--- src/rtl/mult_div_unit.sv ---
// Iterative multiply/divide unit with HI/LO registers: one shift-add or
// restoring shift-subtract step per cycle, sign fix-up in a final state.
module mult_div_unit #(
  parameter int unsigned WIDTH = 32
) (
  input  logic             clk,
  input  logic             reset,
  input  logic [WIDTH-1:0] Input_A,
  input  logic [WIDTH-1:0] Input_B,
  input  logic [2:0]       op,
  input  logic             start,
  output logic             busy,
  output logic             done,
  output logic [WIDTH-1:0] hi,
  output logic [WIDTH-1:0] lo
);

  localparam int unsigned CNT_W = (WIDTH > 1) ? $clog2(WIDTH) : 1;
  localparam logic [CNT_W-1:0] LAST_ITER = CNT_W'(WIDTH - 1);

  typedef enum logic [1:0] {IDLE, RUN, FIN} state_t;

  state_t               state, state_nxt;
  logic [CNT_W-1:0]     cnt;
  logic [2*WIDTH-1:0]   acc;
  logic [WIDTH-1:0]     opb;
  logic                 is_div, sign_a, sign_b, b_zero;

  logic                 accept, op_signed;
  logic [WIDTH-1:0]     a_mag, b_mag;
  logic [WIDTH:0]       mul_sum, div_shift, div_diff;
  logic [2*WIDTH-1:0]   mul_nxt, div_nxt, prod_fix;
  logic [WIDTH-1:0]     quo_fix, rem_fix;

  // Operand decode: signed ops work on magnitudes, signs kept aside
  always_comb begin
    op_signed = (op == 3'd0) || (op == 3'd2);
    accept    = (state == IDLE) && start && (op[2] == 1'b0);
    a_mag     = (op_signed && Input_A[WIDTH-1]) ? -Input_A : Input_A;
    b_mag     = (op_signed && Input_B[WIDTH-1]) ? -Input_B : Input_B;
  end

  // acc holds {partial product, multiplier} or {remainder, dividend/quotient}
  always_comb begin
    mul_sum   = acc[0] ? ({1'b0, acc[2*WIDTH-1:WIDTH]} + {1'b0, opb})
                       : {1'b0, acc[2*WIDTH-1:WIDTH]};
    mul_nxt   = {mul_sum, acc[WIDTH-1:1]};
    div_shift = acc[2*WIDTH-1:WIDTH-1];
    div_diff  = div_shift - {1'b0, opb};
    div_nxt   = div_diff[WIDTH] ? {div_shift[WIDTH-1:0], acc[WIDTH-2:0], 1'b0}
                                : {div_diff[WIDTH-1:0], acc[WIDTH-2:0], 1'b1};
  end

  // Sign fix-up; a zero divisor forces an all-ones quotient
  always_comb begin
    prod_fix = (sign_a ^ sign_b) ? -acc : acc;
    quo_fix  = (sign_a ^ sign_b) ? -acc[WIDTH-1:0] : acc[WIDTH-1:0];
    if (b_zero) quo_fix = '1;
    rem_fix  = sign_a ? -acc[2*WIDTH-1:WIDTH] : acc[2*WIDTH-1:WIDTH];
  end

  always_ff @(posedge clk) begin
    if (reset) state <= IDLE;
    else       state <= state_nxt;
  end

  always_comb begin
    state_nxt = state;
    case (state)
      IDLE:    if (accept) state_nxt = RUN;
      RUN:     if (cnt == LAST_ITER) state_nxt = FIN;
      FIN:     state_nxt = IDLE;
      default: state_nxt = IDLE;
    endcase
  end

  always_comb begin
    busy = 1'b0;
    busy = (state != IDLE);
  end

  always_ff @(posedge clk) begin
    if (reset) begin
      hi     <= '0;
      lo     <= '0;
      done   <= 1'b0;
      cnt    <= '0;
      acc    <= '0;
      opb    <= '0;
      is_div <= 1'b0;
      sign_a <= 1'b0;
      sign_b <= 1'b0;
      b_zero <= 1'b0;
    end else begin
      done <= 1'b0;
      case (state)
        IDLE: begin
          if (accept) begin
            acc    <= {WIDTH'(0), a_mag};
            opb    <= b_mag;
            is_div <= op[1];
            sign_a <= op_signed & Input_A[WIDTH-1];
            sign_b <= op_signed & Input_B[WIDTH-1];
            b_zero <= (Input_B == '0);
            cnt    <= '0;
          end else if (start && op == 3'd4) begin
            hi <= Input_A;
          end else if (start && op == 3'd5) begin
            lo <= Input_A;
          end
        end
        RUN: begin
          acc <= is_div ? div_nxt : mul_nxt;
          cnt <= cnt + CNT_W'(1);
        end
        FIN: begin
          if (is_div) begin
            lo <= quo_fix;
            hi <= rem_fix;
          end else begin
            lo <= prod_fix[WIDTH-1:0];
            hi <= prod_fix[2*WIDTH-1:WIDTH];
          end
          done <= 1'b1;
        end
        default: ;
      endcase
    end
  end

endmodule

--- config.mk ---
export PLATFORM = asap7
export DESIGN_NAME = mult_div_unit
export DESIGN_NICKNAME = d
export VERILOG_FILES = /design/src/rtl/mult_div_unit.sv
export SDC_FILE = /design/constraint.sdc
export NUM_CORES = 1
export LEC_CHECK = 0
export ABC_AREA = 1
export ABC_CLOCK_PERIOD_IN_PS = 435
export BUFFER_PORTS_ARGS = -buffer_cell BUFx3_ASAP7_75t_R
export CAP_MARGIN = 20
export CORE_UTILIZATION = 55
export CORNER = BC
export CTS_BUF_LIST = BUFx16f_ASAP7_75t_R
export DETAILED_ROUTE_END_ITERATION = 8
export PLACE_DENSITY = 0.75
export SYNTH_ARGS = -nofsm -noshare
export SYNTH_HDL_FRONTEND = slang
export SYNTH_SLANG_ARGS = --single-unit
--- constraint.sdc ---
# times in ps, capacitances in fF
create_clock -name clk -period 435 [get_ports clk]
set_clock_uncertainty 5 [all_clocks]
set_input_delay 87 -clock clk [delete_from_list [all_inputs] [get_ports clk]]
set_output_delay 87 -clock clk [all_outputs]
set_load 2 [all_outputs]
==> flow_summary.yaml <==
timing:
  layout_setup_ws_ps: 64.49
  grt_setup_unrepaired: "false"
  hold_violations: 0
  worst_slew_pin_slew_ps: 231.1
  finalCritPeriodShare: 0.8517
  slew_violations: 0
  tns_ps: 0
  min_period_ps: 370.5
  setup_viol_count_final: 0
  fmax_ghz: 2.699
  relSlewSlack: 0.2778
critical_path:
  critPathSlowestCell: "NAND2x2"
  cp.arrival_ps: 409
  endpoint_kind: "register"
  start_kind: "register"
  worst-setup-path-type: "reg -> reg"
  crit_start: "acc[31]"
  crit_end: "acc[53]"
  cpMostUsedCell: "OAI21x1"
  worstPathRequired_ps: 474
  cp_max_fo: 31
  reg2reg_from: "acc[31]"
  timing.rr.end: "acc[53]"
  cp_cell_sequence: "INVx1, NOR2x1, FAx1, INVx1, NOR2x1, OAI21x1, OAI21x1, NAND2x1, AOI21x1, OAI21x1, NAND2x2, AOI21x1, AOI21x1, OAI21x1"
  rrSetupSlack_ps: 64
  cpPeakStageDelay_ps: 62
  rr_worst_depth: 14
min_path:
  hold_start: "cnt[4]"
  hold_class: "reg -> reg"
yosys:
  syn_area_per_cell_um2: 0.1080
  ys.flop_type: "DFFHQNx1"
  syn_nets: 2849
  syn_inst: 2777
  synth_common_cells: "INVx1, AO21x1, NAND2x1"
  yosysMostFrequentCell: "INVx1"
  synth_area_leader_cell: "DFFHQNx1"
  ys_ff_latch: 172
  synth-seq-area-share: 0.1672
  synth_warnings: 1
  synthTopCellsByArea: "DFFHQNx1, AOI21x1, AO21x1"
  synth_top_area_share: 0.1672
  synth_area_um2: 299.9
  synth-async-reset-ratio: 0
  synthDistinctLibCells: 40
floorplanning:
  die_area_um2: 642.7
  die_h_um: 25.35
  dieWidth_um: 25.35
  design.core.area_um2: 540.4
  io_pins: 136
  initial_core_util: 0.5550
  core.rowCount: 86
detailed_routing:
  routed_wl_um: 8081
  first_pass_iters: 4
  antenna_left: 0
  drc_errors: 0
  vias: 24120
  drt_iter0_markers: 405
  post_drt_wl_per_cell_um: 2.707
  viasPerCell: 8.080
global_routing:
  grt_pass1_vias: 21460
  grtUsageTotal: 0.1492
  grt_first_pass_wirelength_um: 12060
  grt.overflow.total: 0
  grt_max_degree: 70
cts:
  clock_latency_ps: 52
  clkTransAtPathRegs_ps: 11
  cts.repair.resized: 0
  tritoncts: "built"
  clock_sink_count: 172
  clockRootBuffer: "BUFx16f"
  cts_made_buffers: 17
  h-tree-depth: 4
  postCtsHoldBufs: 0
  cts_setup_buffers: 0
  cts_buffer_depth: 2
cells_and_area:
  area.growth.synth_to_final_pct: 4.273
  drive_gt1_frac: 0.2680
  finalNetCount: 2872
  n_antenna_cell: 0
outcome:
  status: "finished clean"
job:
  drv_cap: 0
power:
  ir_worst_vdd_mv: 4.013
  p_leak_nw: 217.6
  powerDensity_mw_per_mm2: 8131
placed_design:
  gp_congestion: 0.6624
  pre_cts_ws_ps: 72.05
  dp_hpwl_um: 6502
  io_buffer_count: 135
area by class of cell:
class                           count  area (µm²)
Sequential cell                   172       50.17
Clock inverter                     14       1.166
Timing Repair Buffer              174       15.45
Fill cell                        2888       227.7
Clock buffer                       18       5.774
Tap cell                          172       5.016
Inverter                          386       17.31
Multi-Input combinational cell   2049       217.8
kinds of logic after synthesis:
logic type                 synth area share
adders and majority gates          0.006612
buffers and inverters                0.1064
and+or+nand+nor                      0.2731
xor gates and xnor gates            0.09854
AOI/OAI and AO/OA                    0.3481
DFF                                  0.1672
worst max-delay path: cells and delay by family, from the launching register on:
family,cells,cell delay (ps)
DFF,1,59
AOI/OAI and AO/OA,7,100
and+or+nand+nor,4,102
adders and majority gates,1,41
buffers and inverters,2,36
metal layers:
| layer | vias up | track usage | routed length (µm) |
|---|---|---|---|
| M2 | 12950 | 0.3318 | 2768 |
| M7 | - | 0 | 0 |
| M5 | 2 | 0.02942 | 222 |
| M6 | 0 | 0 | 1 |
| M3 | 1872 | 0.3186 | 4104 |
| M1 | 9090 | - | - |
| M4 | 203 | 0.03978 | 984 |
per-stage QoR:
step / cell area [µm²] / hold slack, ps / power, mW / util / std cells
final: 312.7 / 34.75 / 2.543 / 0.5787 / 2985
after global routing: 312.7 / 35.42 / 2.596 / 0.5787 / 2985
after CTS: 312.7 / 34.01 / 2.529 / 0.5787 / 2985
after detailed placement: 305.8 / 36.17 / 1.869 / 0.5658 / 2953
after global placement: 305.8 / 35.65 / 1.858 / 0.5658 / 2953
after floorplan: 299.9 / 34.04 / 1.733 / - / 2777
cell usage in the layout (no fill, tap or decap), drive strengths merged, types with 8 or more instances in the layout:
| cell | count |
|---|---|
| NOR3 | 8 |
| AND2 | 116 |
| DFFHQN | 172 |
| AO22 | 10 |
| XNOR2 | 66 |
| OAI21 | 204 |
| XOR2 | 118 |
| NAND3 | 21 |
| AO21 | 310 |
| AOI21 | 268 |
| OR2 | 14 |
| AND3 | 90 |
| NOR2 | 255 |
| OA21 | 146 |
| OA211 | 12 |
| AOI221 | 17 |
| INV | 399 |
| NAND2 | 327 |
| MAJ | 12 |
| AND4 | 29 |
| BUF | 192 |
where the power goes:
group	internal, mW	switching [mW]	total (mW)
Sequential	0.643	0.0671	0.710
Combinational	0.498	0.661	1.16
Clock	0.391	0.283	0.674
sequential cells by signal, summed over array words and instances (netlist names):
name / flops
cnt: 5
sign_a: 1
b_zero: 1
state: 2
hi: 32
is_div: 1
sign_b: 1
done: 1
lo: 32
opb: 32
acc: 64
worst min-delay path by stage:
| stage | end | slack [ps] | depth (start not counted) |
|---|---|---|---|
| floorplan | lo[1] | 34 | 1 |
| finish | state[1] | 35 | 2 |
| CTS | state[1] | 34 | 2 |
| global route | state[1] | 35 | 2 |
| detailed placement | lo[1] | 36 | 1 |
| global placement | lo[1] | 36 | 1 |
Power figures use the tool's default switching activity.
